[src/rtl/pc_stack.sv]
// ============================================================================
//  Module      : pc_stack
//  Description : Fetch-stage program counter with load/increment, relative
//                branch, stall and a hardware call/return stack.
//  Revision    : 1.0 - initial release
// ============================================================================
`default_nettype none

module pc_stack #(
    parameter int                 WIDTH      = 16,
    parameter int                 DEPTH      = 8,
    parameter logic [WIDTH-1:0]   RESET_ADDR = '0,
    parameter int                 STEP       = 1
) (
    input  logic                       clk,
    input  logic                       rst,
    input  logic                       stall,
    input  logic                       inc,
    input  logic                       jmp,
    input  logic                       br,
    input  logic                       call,
    input  logic                       ret,
    input  logic [WIDTH-1:0]           d,
    input  logic [WIDTH-1:0]           off,
    input  logic                       err_clr,
    output logic [WIDTH-1:0]           o,
    output logic [WIDTH-1:0]           tos,
    output logic [$clog2(DEPTH):0]     sp,
    output logic                       full,
    output logic                       empty,
    output logic                       ovf,
    output logic                       unf
);

    localparam int              AW        = $clog2(DEPTH);
    localparam int              SPW       = AW + 1;
    localparam logic [WIDTH-1:0] c_step   = WIDTH'(STEP);
    localparam logic [SPW-1:0]  c_sp_one  = SPW'(1);
    localparam logic [SPW-1:0]  c_sp_full = SPW'(DEPTH);

    logic [WIDTH-1:0] r_pc;
    logic [SPW-1:0]   r_sp;
    logic [WIDTH-1:0] r_stack [DEPTH];
    logic             r_ovf;
    logic             r_unf;

    logic [WIDTH-1:0] w_pc_nxt;
    logic [SPW-1:0]   w_sp_nxt;
    logic [AW-1:0]    w_top_idx;
    logic             w_push;
    logic             w_ovf_set;
    logic             w_unf_set;
    logic             w_full;
    logic             w_empty;

    assign w_full    = (r_sp == c_sp_full);
    assign w_empty   = (r_sp == '0);
    // When full, sp-1 truncated to AW bits still lands on DEPTH-1.
    assign w_top_idx = AW'(r_sp - c_sp_one);

    always_comb begin
        w_pc_nxt  = r_pc;
        w_sp_nxt  = r_sp;
        w_push    = 1'b0;
        w_ovf_set = 1'b0;
        w_unf_set = 1'b0;
        if (!stall) begin
            if (ret) begin
                if (!w_empty) begin
                    w_pc_nxt = r_stack[w_top_idx];
                    w_sp_nxt = r_sp - c_sp_one;
                end else begin
                    w_unf_set = 1'b1;
                end
            end else if (call) begin
                if (!w_full) begin
                    w_push   = 1'b1;
                    w_pc_nxt = d;
                    w_sp_nxt = r_sp + c_sp_one;
                end else begin
                    w_ovf_set = 1'b1;
                end
            end else if (jmp) begin
                w_pc_nxt = d;
            end else if (br) begin
                w_pc_nxt = r_pc + off;
            end else if (inc) begin
                w_pc_nxt = r_pc + c_step;
            end
        end
    end

    always_ff @(posedge clk or negedge rst) begin
        if (!rst) begin
            r_pc  <= RESET_ADDR;
            r_sp  <= '0;
            r_ovf <= 1'b0;
            r_unf <= 1'b0;
        end else begin
            r_pc  <= w_pc_nxt;
            r_sp  <= w_sp_nxt;
            // A new error outranks a simultaneous clear.
            r_ovf <= w_ovf_set | (r_ovf & ~err_clr);
            r_unf <= w_unf_set | (r_unf & ~err_clr);
        end
    end

    always_ff @(posedge clk or negedge rst) begin
        if (!rst) begin
            for (int i = 0; i < DEPTH; i++) begin
                r_stack[i] <= '0;
            end
        end else if (w_push) begin
            r_stack[r_sp[AW-1:0]] <= r_pc + c_step;
        end
    end

    assign o     = r_pc;
    assign sp    = r_sp;
    assign full  = w_full;
    assign empty = w_empty;
    assign ovf   = r_ovf;
    assign unf   = r_unf;
    assign tos   = w_empty ? '0 : r_stack[w_top_idx];

endmodule

`default_nettype wire

[config.mk]
export PLATFORM = ihp-sg13g2
export DESIGN_NAME = pc_stack
export DESIGN_NICKNAME = d
export VERILOG_FILES = /design/src/rtl/pc_stack.sv
export SDC_FILE = /design/constraint.sdc
export NUM_CORES = 1
export LEC_CHECK = 0
export BUFFER_PORTS_ARGS = -buffer_cell sg13g2_buf_4
export CORE_AREA = 18 18 185 188
export CTS_BUF_LIST = sg13g2_buf_8
export DETAILED_ROUTE_END_ITERATION = 12
export DIE_AREA = 0 0 203 206
export PLACE_DENSITY = 0.74
export SLEW_MARGIN = 20
export SYNTH_ARGS = -nofsm -noshare
export SYNTH_HDL_FRONTEND = slang
export SYNTH_SLANG_ARGS = --single-unit
[constraint.sdc]
create_clock -name clk -period 2.5 [get_ports clk]
set_input_delay 0.25 -clock clk [delete_from_list [all_inputs] [get_ports clk]]
set_output_delay 0.25 -clock clk [all_outputs]
set_load 0.005 [all_outputs]
# [Word level (Yosys, flattened, before mapping)]
# Cells that the tools add are included.
[op_classes] n_addsub=4 n_mul=0 div=0 n_lt_le_gt_ge=3 eq_ne=4 n_shift=0 muxes=29 n_bitwise=8 reduce_logical=6
[ops] op="$mux W16" count=11
[ops] op="$bwmux W128" count=1
[ops] op="$bmux W16 S3" count=1
[ops] op="$demux W16 S3" count=1
[ops] op="$add A16 B1 Y16 const B" count=1
[ops] op="$add A16 B16 Y16" count=1
[ops] op="$mux W4" count=4
[ops] op="$mux W1" count=11
[ops] op="$ge A4 B4 Y1 const B" count=2
[ops] op="$not A3 Y4" count=2
[ops] op="$reduce_and A4 Y1" count=2
[ops] op="$reduce_bool A5 Y1" count=1
[ops] op="$add A4 B1 Y4 const B" count=1
[ops] op="$eq A4 B4 Y1 const B" count=1
[ops] op="$logic_not A4 Y1" count=1
[ops] op="$lt A4 B1 Y1 const B" count=1
[ops] op="$ne A2 B2 Y1 const B" count=2
[ops] op="$sub A4 B1 Y4 const B" count=1
[ops] op="$ne A3 B3 Y1 const B" count=1
[ops] op="$and A1 B1 Y1" count=2
[ops] op="$not A1 Y1" count=2
[ops] op="$or A1 B1 Y1" count=2
[ops] op="$reduce_bool A2 Y1" count=1
[ops] op="$logic_and A1 B1 Y1" count=1
[totals] reg_bits=150 latch_bits=0 ram_bits=0 mem_bits_ro=0 inputBits=41 output_inout_bits=40 word_cells=66 mem_count=0

# [Logic depth before layout (Yosys ltp)]
# Gate-level depths: netlist of run 1.
[depth] word_depth=7 depth_mapped=14 depth_no_buf=10

# [Least setup slack after synthesis of run 1]
# No wires, ideal clock.
[synth_timing] path_type="register to register" start="register r_pc[0], in the netlist o[0]" end="register r_pc[15], in the netlist o[15]" setup_ns=0.127 arrival_ns=1.721 required_time_ns=2.373 slack_ns=0.652 stages_incl_launch_ff=15 path_buffers=4 period_less_slack_ns=1.848 cell_sequence="dfrbpq_1 > buf_16 > and4_1 > buf_2 > and4_1 > buf_8 > and2_2 > and2_2 > nand3_1 > or2_1 > xor2_1 > buf_4 > o21ai_1 > nand3_1 > o21ai_1"
[synth_between] elab_chain_cells=6 elab_cells_between_ends=7 classes_between="2 x add/sub; 5 x mux"
[synth_lines] element="start: declaration" line_no="41" text="logic [WIDTH-1:0] r_pc;"
[synth_lines] element="start signal: assignment" line_no="100" text="r_pc <= w_pc_nxt;"
[synth_lines] element="$add A16 B1 Y16" line_no="88" text="w_pc_nxt = r_pc + c_step;"
[synth_lines] element="$mux W16" line_no="87" text="end else if (inc) begin"
[synth_lines] element="$mux W16 *" line_no="85" text="end else if (br) begin"
[synth_lines] element="$mux W16 *" line_no="83" text="end else if (jmp) begin"
[synth_lines] element="$mux W16 *" line_no="75" text="end else if (call) begin"
[synth_lines] element="$mux W16 *" line_no="68" text="if (ret) begin"
# Every way passes the cells marked *; elsewhere a longest branch is shown, timed or not. The select of a mux whose other input is x is not followed.
# A chain may end at the register's enable or synchronous reset.

# [Final worst setup path of run 1]
[layout_timing] start="register r_sp[1], in the netlist sp[1]" end="output tos[8]"
[layout_between] elab_chain_cells=6 elab_cells_between_ends=7 classes_between="1 x add/sub; 4 x mux; 1 x bitwise; 1 x reduce/logical"
[layout_lines] element="start: declaration" line_no="42" text="logic [SPW-1:0] r_sp;"
[layout_lines] element="start signal: assignment" line_no="101" text="r_sp <= w_sp_nxt;"
[layout_lines] element="$sub A4 B1 Y4"
[layout_lines] element="$not A3 Y4 (not written as such)" line_no="124" text="assign tos = w_empty ? '0 : r_stack[w_top_idx];"
[layout_lines] element="$bmux W16 S3" line_no="124"
[layout_lines] element="$mux W16 (not written as such) (2 in a row)" line_no="124"
[layout_lines] element="$mux W16 *" line_no="124"
[layout_lines] element="end: declaration" line_no="27" text="output logic [WIDTH-1:0] tos,"
# Marks and branches as above.

==> impl_metrics.py, run 1 <==
metrics = {
    "outcome": {
        "status": "finished with violations",
        "violations": "fanout limit",
    },
    "layout": {
        "antennaDiodeCount": 0,
        "stdcell_count": 1071,
        "stdcell_area_mm2": 0.0175,
        "area_growth_pct": 16.2,
        "final_net_count": 1104,
        "drive_above_1_share_pct": 13.0,
    },
    "clock_tree": {
        "cts_root_buf": "buf_8",
        "postCtsSetupBuffers": 0,
        "cts_made_buffers": 49,
        "clockBufferDepth": 3,
        "cts_resized": 0,
        "insertion_delay_ns": 0.31,
        "hold_buffers": 0,
        "cts_tree": "done",
        "htreeDepth": 5,
        "clkTransAtPathRegs_ns": 0.03,
        "cts.sinks": 150,
    },
    "worst_setup_path": {
        "cp-end-kind": "primary output",
        "crit_arrival_ns": 1.92,
        "reg2reg_slack_ns": 0.50,
        "crit_type": "reg -> out",
        "start_kind": "register",
        "path_max_fanout": 8,
        "worstRegToRegCells": 11,
        "cp_data_required_time_ns": 2.25,
    },
    "placement": {
        "placed_area_mm2": 0.0163,
        "io_buffers": 80,
        "post-dp-hpwl_um": 23900,
        "dp_cells": 1012,
        "globalplace.congestion": 0.543,
    },
    "floorplan": {
        "row_count": 44,
        "io_pins": 81,
        "initial_core_util_pct": 54.5,
        "fp.dieW_um": 203,
        "core_mm2": 0.0277,
        "nWellTaps": 0,
        "die-height_um": 206,
        "die_area_mm2": 0.0418,
    },
    "drt": {
        "drt_iter0_drc": 310,
        "wl_per_cell_um": 28.9,
        "drtAntennaViolNets": 0,
        "drc": 0,
        "drtPass1Iterations": 4,
        "viasPerCell": 6.67,
        "vias": 7139,
        "wl_um": 31000,
    },
    "logic_synthesis": {
        "synthMuxAreaShare_pct": 9.28,
        "yosysSeqAreaShare_pct": 48.7,
        "synth_xor_area_share_pct": 4.52,
        "synth_compound_area_share_pct": 15.2,
        "ys_ff_latch": 150,
        "synth_cells": 905,
        "synth_comb_area_leader": "simple AND/OR/NAND/NOR gates",
        "synth_area_mm2": 0.0151,
        "synth-simple-area-share_pct": 16.3,
        "yosysWarnings": 1,
        "synth_nets": 946,
        "synth_cell_types": 35,
        "syn_area_per_cell_um2": 16.7,
    },
    "sta": {
        "finalSetupViolCount": 0,
        "hold_viol": 0,
        "timing.final.crit_share_pct": 86.9,
        "final.setup.tns_ns": 0,
        "skew_ns": 0.00903,
        "fmax_mhz": 460,
        "slew_viol_final": 0,
        "rsz0062_at_grt": "false",
        "drv_fanout": 1,
        "slew_headroom_pct": 76.2,
        "tightest_slew_ns": 0.597,
        "fin_crit_ns": 2.17,
    },
    "global_routing": {
        "grt_pass1_wl_um": 48700,
        "grt_usage_pct": 10.0,
        "overflow": 0,
        "antenna_found_initial": 0,
        "grt_pass1_vias": 7235,
        "grt_max_degree": 17,
    },
    "pwr": {
        "power_density_mw_per_mm2": 653,
        "finalPower_mw": 11.5,
        "power.leakage_nw": 754,
        "ir_worst_vdd_v": 0.00849,
    },
    "min_path": {
        "whs_path_depth": 2,
        "hold_class": "in -> reg",
    },
    "job": {
        "maxCapViolCount": 0,
    },
}
-- power by group --
part	switching [mW]	total [mW]	internal, mW
sequential	0.489	5.23	4.74
combinational	2.03	4.02	1.99
clock	0.755	2.20	1.44
total	3.28	11.5	8.17
-- critical path: stages (launching register included) --
cell,delay (ns)
dfrbpq_1,0.26
buf_2,0.19
buf_2,0.18
buf_1,0.29
mux4_1,0.30
nor2b_1,0.08
a21oi_1,0.17
nor2_1,0.07
buf_4,0.08
-- cells in the final DEF, fill, tap and decap left out --
master	instances
xor2_1	13
buf_4	80
nor2_1	122
a22oi_1	5
mux4_1	32
buf_8	49
or3_1	2
nor2_2	1
and2_1	9
xnor2_1	34
nand3_1	20
nor4_2	1
a21o_1	5
or4_1	1
buf_2	4
nand2_1	97
nand3b_1	1
a21oi_1	127
a221oi_1	5
o21ai_1	103
nor3_1	17
and4_1	3
nor4_1	2
nor3_2	1
mux2_1	10
or2_1	3
nand4_1	2
nor2b_1	19
inv_1	32
and2_2	2
buf_1	113
dfrbpq_1	150
nand2b_1	5
a21oi_2	1
-- path summary, 6_finish.rpt --
kind / to / start
worst max-delay path: tos[8] / sp[1]$_DFFE_PN0P_
worst min-delay path: unf$_DFF_PN0_ / err_clr
worst max register to register: o[12]$_DFFE_PN0P_ / o[2]$_DFFE_PN0P_
worst min register to register: r_stack[58]$_DFFE_PN0P_ / r_stack[58]$_DFFE_PN0P_
max in group asynchronous: o[14]$_DFFE_PN0P_ / rst
min in group asynchronous: r_stack[76]$_DFFE_PN0P_ / rst
-- flip-flops by register name, indices dropped and copies added, names as in the netlist --
name / flops
r_stack: 128
ovf: 1
sp: 4
o: 16
unf: 1
-- stage by stage --
stage	util, %	hold slack, ns	setup slack (ns)
floorplan	-	0.262	0.652
global placement	58.9	0.271	0.512
detailed placement	58.9	0.275	0.479
CTS	63.3	0.0834	0.335
global route	63.3	0.0675	0.174
finish	63.3	0.112	0.327
-- synth_stat cells (all sizes together) --
cell type	count	share of area (%)
buf	90	5.2
a22oi	5	0.36
nor2	123	5.9
nand4	2	0.14
mux2	10	1.2
nor2b	19	1.1
or4	1	0.096
xnor2	34	3.3
and2	11	0.69
inv	22	0.79
or3	2	0.17
nand3b	1	0.084
nor4	3	0.29
a21oi	128	7.7
a221oi	5	0.48
nor3	18	1.1
nand3	20	1.2
a21o	5	0.42
mux4	32	8.1
dfrbpq	150	49
xor2	13	1.3
nand2	97	4.7
and4	3	0.29
o21ai	103	6.2
or2	3	0.18
nand2b	5	0.30
-- cell families (layout without fill, tap and decap cells) --
group / count (synthesis) / in the layout
AND/OR/NAND/NOR: 308 / 308
AO/OA/AOI/OAI: 246 / 246
flip-flops: 150 / 150
buffers and inverters: 112 / 278
XOR/XNOR: 47 / 47
multiplexers: 42 / 42
-- routing by layer --
metal   vias to the layer above  wire (um)  global-route usage (%)
Metal5                        -          8                       0
Metal4                        4       1090                   0.259
Metal3                      177      14300                    16.2
Metal2                     3378      15500                    24.7
Metal1                     3580          -                       -
-- final cells by class --
type	count	area [um^2]
inverters	22	120
clock buffers	49	1160
clock inverters	10	54.4
repair buffers	197	2020
fillers	1393	10200
multi-input cells	643	6840
flip-flops and latches	150	7350
Note: power is estimated with default switching activity, not from simulation.
==> run 2: changes to the inputs <==
BUFFER_PORTS_ARGS = unset   (was -buffer_cell sg13g2_buf_4)
DONT_BUFFER_PORTS = 1   (was unset)
PLACE_DENSITY = 0.8   (was 0.74)
==> impl_metrics.py, run 2 (synthesis results as in run 1) <==
metrics = {
    "drt": {
        "metal2Wirelength_um": 14600,
        "drc": 0,
        "vias": 6769,
        "viasPerCell": 7.04,
        "wl_metal4_um": 1130,
        "wl_per_cell_um": 30.9,
        "wl_um": 29700,
        "drtAntennaViolNets": 0,
        "drtPass1Iterations": 4,
        "dr_wl_metal3_um": 14000,
        "drt_iter0_drc": 380,
    },
    "layout": {
        "final_net_count": 995,
        "drive_above_1_share_pct": 6.44,
        "antennaDiodeCount": 0,
        "area_growth_pct": 7.17,
        "stdcell_area_mm2": 0.0162,
        "largest_reg_flops": 128,
        "final_common_cell": "dfrbpq_1",
        "regMostFlops": "r_stack",
        "most-common-layout-cells": "dfrbpq_1, a21oi_1, nor2_1, o21ai_1, nand2_1",
    },
    "worst_setup_path": {
        "crit_type": "reg -> out",
        "critPathBufInv": 2,
        "crit_arrival_ns": 1.82,
        "critical_path.cell_chain": "buf_2 > buf_1 > mux4_1 > nor2b_1 > a21oi_1 > nor2_1",
        "path_depth": 6,
        "max_stage_delay_ns": 0.39,
        "worstRegToRegCells": 10,
        "start_kind": "register",
        "cp_top_family": "buffers and inverters",
        "cp-end-kind": "primary output",
        "cp_slowest_cell": "buf_1",
        "path_max_fanout": 8,
        "cp_data_required_time_ns": 2.25,
    },
    "sta": {
        "slew_viol_final": 0,
        "finalSetupViolCount": 0,
        "tightest_slew_ns": 0.511,
        "drv_fanout": 1,
        "rsz0062_at_grt": "false",
        "fmax_mhz": 483,
        "hold_viol": 0,
        "slew_headroom_pct": 79.6,
        "fin_crit_ns": 2.07,
        "skew_ns": 0.00697,
        "hold_ws_ns": 0.0428,
        "layout_setup_ws_ns": 0.431,
        "final.setup.tns_ns": 0,
        "timing.final.crit_share_pct": 82.8,
    },
    "global_routing": {
        "antenna_found_initial": 0,
        "grt_max_degree": 151,
        "grt_pass1_wl_um": 46500,
        "grt_usage_pct": 9.49,
        "overflow": 0,
        "grt_pass1_vias": 6812,
    },
    "pwr": {
        "ir_worst_vdd_v": 0.00848,
        "power_density_mw_per_mm2": 673,
        "finalPower_mw": 10.9,
        "power.leakage_nw": 824,
    },
    "clock_tree": {
        "insertion_delay_ns": 0.30,
        "clockBufferDepth": 3,
        "cts_root_buf": "buf_8",
        "cts_resized": 0,
        "hold_buffers": 0,
        "cts_tree": "done",
        "clkTransAtPathRegs_ns": 0.02,
        "postCtsSetupBuffers": 0,
        "cts_made_buffers": 49,
        "cts.sinks": 150,
        "htreeDepth": 5,
    },
    "floorplan": {
        "initial_core_util_pct": 54.5,
        "fp.dieW_um": 203,
        "row_count": 44,
        "die-height_um": 206,
        "core_mm2": 0.0277,
        "io_pins": 81,
        "nWellTaps": 0,
        "die_area_mm2": 0.0418,
    },
    "min_path": {
        "whs_path_depth": 1,
        "hold_class": "in -> reg",
    },
    "outcome": {
        "status": "finished with violations",
        "violations": "fanout limit",
    },
    "placement": {
        "globalplace.congestion": 0.535,
        "placed_area_mm2": 0.0150,
        "io_buffers": 0,
        "post-dp-hpwl_um": 21700,
        "post-place-ws_ns": 0.545,
    },
    "job": {
        "maxCapViolCount": 0,
    },
}
-- run 2: cell types whose count changed in the layout (fill, tap and decap cells not counted) --
cell and change:
buf_4 -79, buf_1 -32, buf_2 +2
-- run 2: area by class of cell --
type	instances	area, um^2
clock buffer	49	1160
sequential	150	7350
fill	1398	11500
timing repair buffer	88	657
clock inverter	10	54.4
inverter	22	120
multi-input combinational	643	6840
-- run 2: per-stage QoR --
stage	cells	util, %
after detailed placement	903	54.0
after CTS	962	58.4
final	962	58.4
after global placement	903	54.0
after floorplan	905	-
after global routing	962	58.4
-- run 2: worst register-to-register path, stage delays in order (launching register included) --
cell	delay (ns)
dfrbpq_1	0.29
inv_1	0.06
o21ai_1	0.23
a21o_1	0.24
a21oi_2	0.14
a221oi_1	0.28
nor3_1	0.11
xnor2_1	0.11
a221oi_1	0.15
a21oi_1	0.09
mux2_1	0.12
-- run 2: per-layer routing --
metal	track usage (%)	share of wire [%]	vias to the layer above
Metal4	0.432	3.8	3
Metal5	0	0.074	-
Metal2	22.4	49	3263
Metal3	15.9	47	162
Metal1	-	-	3341
-- run 2: final timing paths --
| check | start | end | slack, ns |
|---|---|---|---|
| setup / recovery | sp[1]$_DFFE_PN0P_ | tos[10] | 0.43 |
| hold / removal | err_clr | unf$_DFF_PN0_ | 0.04 |
| setup reg to reg | o[1]$_DFFE_PN0P_ | o[12]$_DFFE_PN0P_ | 0.56 |
| hold reg to reg | r_stack[38]$_DFFE_PN0P_ | r_stack[38]$_DFFE_PN0P_ | 0.29 |
| max in group asynchronous | rst | ovf$_DFF_PN0_ | 2.35 |
| min in group asynchronous | rst | r_stack[77]$_DFFE_PN0P_ | 0.06 |
-- run 2: power by group --
group / internal, mW / switching, mW / total, mW
logic: 1.52 / 1.90 / 3.41
registers: 4.74 / 0.495 / 5.24
clock network: 1.44 / 0.780 / 2.23
==> run 3: changes to the inputs <==
ABC_AREA = 1   (was unset)
CORE_AREA = 18 18 181 184   (was 18 18 185 188)
DIE_AREA = 0 0 199 202   (was 0 0 203 206)
PLACE_DENSITY = 0.81   (was 0.8)
clock period = 1.91 ns   (was 2.5 ns; I/O delays follow)
==> impl_metrics.py, run 3 <==
metrics = {
    "outcome": {
        "status": "finished with violations",
        "violations": "fanout limit, setup timing",
    },
    "pwr": {
        "pwr-share-clk_pct": 20.4,
        "finalPower_mw": 14.2,
        "power.leakage_nw": 733,
        "power.share.combinational_pct": 31.2,
        "power_density_mw_per_mm2": 860,
        "p_seq_share_pct": 48.4,
        "ir_worst_vdd_v": 0.0120,
        "internal-power_mw": 9.79,
        "p_switching_mw": 4.41,
        "swShare_pct": 31.1,
    },
    "logic_synthesis": {
        "syn_area_per_cell_um2": 14.6,
        "synth_top_area_share_pct": 51.1,
        "synth_compound_area_share_pct": 16.9,
        "synthMuxAreaShare_pct": 1.01,
        "yosysWarnings": 1,
        "synth_xor_area_share_pct": 2.32,
        "synth_top_area_cell": "dfrbpq_1",
        "yosysSeqAreaShare_pct": 51.1,
        "synth_nets": 1027,
        "synth_cell_types": 28,
        "synth-simple-area-share_pct": 22.3,
        "synth-main-ff-cell": "dfrbpq_1",
        "ys_ff_latch": 150,
        "ys_top_cells_by_area": "dfrbpq_1, a21oi_1, nor2_1, nand2_1, o21ai_1",
        "yosysMostFrequentCell": "nor2_1",
        "synth_cells": 986,
        "synth_comb_area_leader": "simple AND/OR/NAND/NOR gates",
        "synth_area_mm2": 0.0144,
        "synth_common_cells": "nor2_1, a21oi_1, dfrbpq_1, nand2_1",
    },
    "global_routing": {
        "grt_pass1_wl_um": 46500,
        "grt_max_degree": 151,
        "overflow": 0,
        "antenna_found_initial": 0,
        "grt_pass1_vias": 7039,
        "grt_usage_pct": 9.75,
    },
    "clock_tree": {
        "cts_made_buffers": 49,
        "clockBufferDepth": 3,
        "cts.sinks": 150,
        "htreeDepth": 5,
        "cts_tree": "done",
        "clkTransAtPathRegs_ns": 0.03,
        "insertion_delay_ns": 0.31,
        "cts_root_buf": "buf_8",
    },
    "sta": {
        "hold_viol": 0,
        "skew_ns": 0.0115,
        "slew_headroom_pct": 79.7,
        "timing.final.crit_share_pct": 104,
        "finalSetupViolCount": 19,
        "fmax_mhz": 501,
        "layout_setup_ws_ns": -0.0842,
        "slew_viol_final": 0,
        "rsz0062_at_grt": "true",
        "drv_fanout": 1,
        "tightest_slew_ns": 0.508,
        "fin_crit_ns": 1.99,
    },
    "worst_setup_path": {
        "cp_slowest_cell": "dfrbpq_2",
        "crit_path_frequent_cell": "inv_2",
        "reg2reg_slack_ns": -0.08,
        "crit_type": "reg -> reg",
        "cp_data_required_time_ns": 2.09,
        "critPathBufInv": 11,
        "startpoint": "o[0]$_DFFE_PN0P_",
        "crit_arrival_ns": 2.18,
        "path_depth": 28,
        "cp-end-kind": "register",
        "cp-endpoint": "o[14]$_DFFE_PN0P_",
        "path_max_fanout": 4,
        "max_stage_delay_ns": 0.20,
        "r2r_start": "o[0]$_DFFE_PN0P_",
        "worstRegToRegCells": 28,
        "cp_top_family": "simple AND/OR/NAND/NOR gates",
        "start_kind": "register",
        "worstReg2RegEnd": "o[14]$_DFFE_PN0P_",
    },
    "layout": {
        "most-common-layout-cells": "nor2_1, dfrbpq_1, nand2_1, a21oi_1, buf_1",
        "regArea_mm2": 0.00735,
        "final_net_count": 1151,
        "final_common_cell": "nor2_1",
        "drive_above_1_share_pct": 13.4,
        "regMostFlops": "r_stack",
        "fill_cells": 1310,
        "area_growth_pct": 14.9,
        "largest_reg_flops": 128,
        "antennaDiodeCount": 0,
        "stdcell_area_mm2": 0.0165,
        "multi_input_area_mm2": 0.00625,
    },
    "placement": {
        "io_buffers": 0,
        "post-place-ws_ns": -0.0525,
        "placed_area_mm2": 0.0148,
        "post-dp-hpwl_um": 21100,
        "globalplace.congestion": 0.516,
    },
    "floorplan": {
        "initial_core_util_pct": 54.3,
        "row_count": 43,
        "io_pins": 81,
        "die_area_mm2": 0.0402,
        "fp.dieW_um": 199,
        "nWellTaps": 0,
        "die-height_um": 202,
        "core_mm2": 0.0264,
    },
    "drt": {
        "drc": 0,
        "viasPerCell": 6.60,
        "drtPass1Iterations": 7,
        "drt_iter0_drc": 438,
        "wl_per_cell_um": 27.2,
        "drtAntennaViolNets": 0,
        "wl_um": 30400,
        "vias": 7379,
    },
    "min_path": {
        "hold_class": "in -> async",
    },
    "job": {
        "maxCapViolCount": 0,
    },
}
run 3: area by class of cell:
class | count | share of cell area [%]
flip-flops and latches | 150 | 44.5
multi-input cells | 699 | 37.8
clock inverters | 10 | 0.330
inverters | 70 | 2.44
clock buffers | 49 | 7.00
repair buffers | 140 | 7.88
run 3: worst reg2reg max path: cells and delay by family, from the launching register on:
| kind | cells | stage delay, ns |
|---|---|---|
| simple gates | 15 | 1.04 |
| buf+inv | 11 | 0.52 |
| flops | 1 | 0.20 |
| compound gates | 2 | 0.11 |
run 3: what timing repair did:
action | in CTS | in global routing
endpoints found under the hold margin | 2 | 2
pin swaps | 10 | 16
setup buffers | 14 | 20
hold buffers | 1 | 2
resized for setup | 10 | 52
setup endpoints to repair | 26 | 67
run 3: worst min-delay path by stage:
stage	cells after the start	slack (ns)	from	endpoint
global placement	1	0.28	stall	ovf$_DFF_PN0_
finish	0	0.01	rst	r_stack[94]$_DFFE_PN0P_
floorplan	2	0.27	r_stack[112]$_DFFE_PN0P_	r_stack[112]$_DFFE_PN0P_
global route	2	0.02	ret	sp[1]$_DFFE_PN0P_
CTS	2	0.008	err_clr	unf$_DFF_PN0_
detailed placement	1	0.28	stall	ovf$_DFF_PN0_
run 3: power by group through the flow:
| stage | sequential [mW] | clock, mW | combinational [mW] |
|---|---|---|---|
| after floorplan | 6.68 | 0 | 2.80 |
| after global placement | 6.85 | 0 | 3.95 |
| after detailed placement | 6.87 | 0 | 4.07 |
| after CTS | 6.86 | 2.89 | 4.13 |
| after global routing | 6.98 | 3.04 | 4.87 |
| final | 6.88 | 2.89 | 4.43 |
run 3: kinds of logic (layout without fill, tap and decap cells):
group	count (synthesis)	in the layout
AOI/OAI and AO/OA	259	259
xor gates and xnor gates	23	23
buffers and inverters	137	269
DFF	150	150
muxes	8	8
and+or+nand+nor	409	409
run 3: stage by stage:
step           hold WS (ns)  TNS (ns)  instances  util, %
3_3_place_gp          0.277         0       1027     56.0
6_report             0.0130    -0.974       1118     62.4
2_1_floorplan         0.268   -0.0324        986        -
4_1_cts             0.00810  -0.00883       1101     61.1
3_5_place_dp          0.277    -0.443       1027     56.0
5_1_grt              0.0245     -4.00       1118     62.4
run 3: routing by layer:
layer	vias to the layer above	track usage [%]	wire (um)
Metal4	2	0.0108	1500
Metal2	3456	24.4	15600
Metal5	-	0	5
Metal3	279	15.5	13200
Metal1	3642	-	-
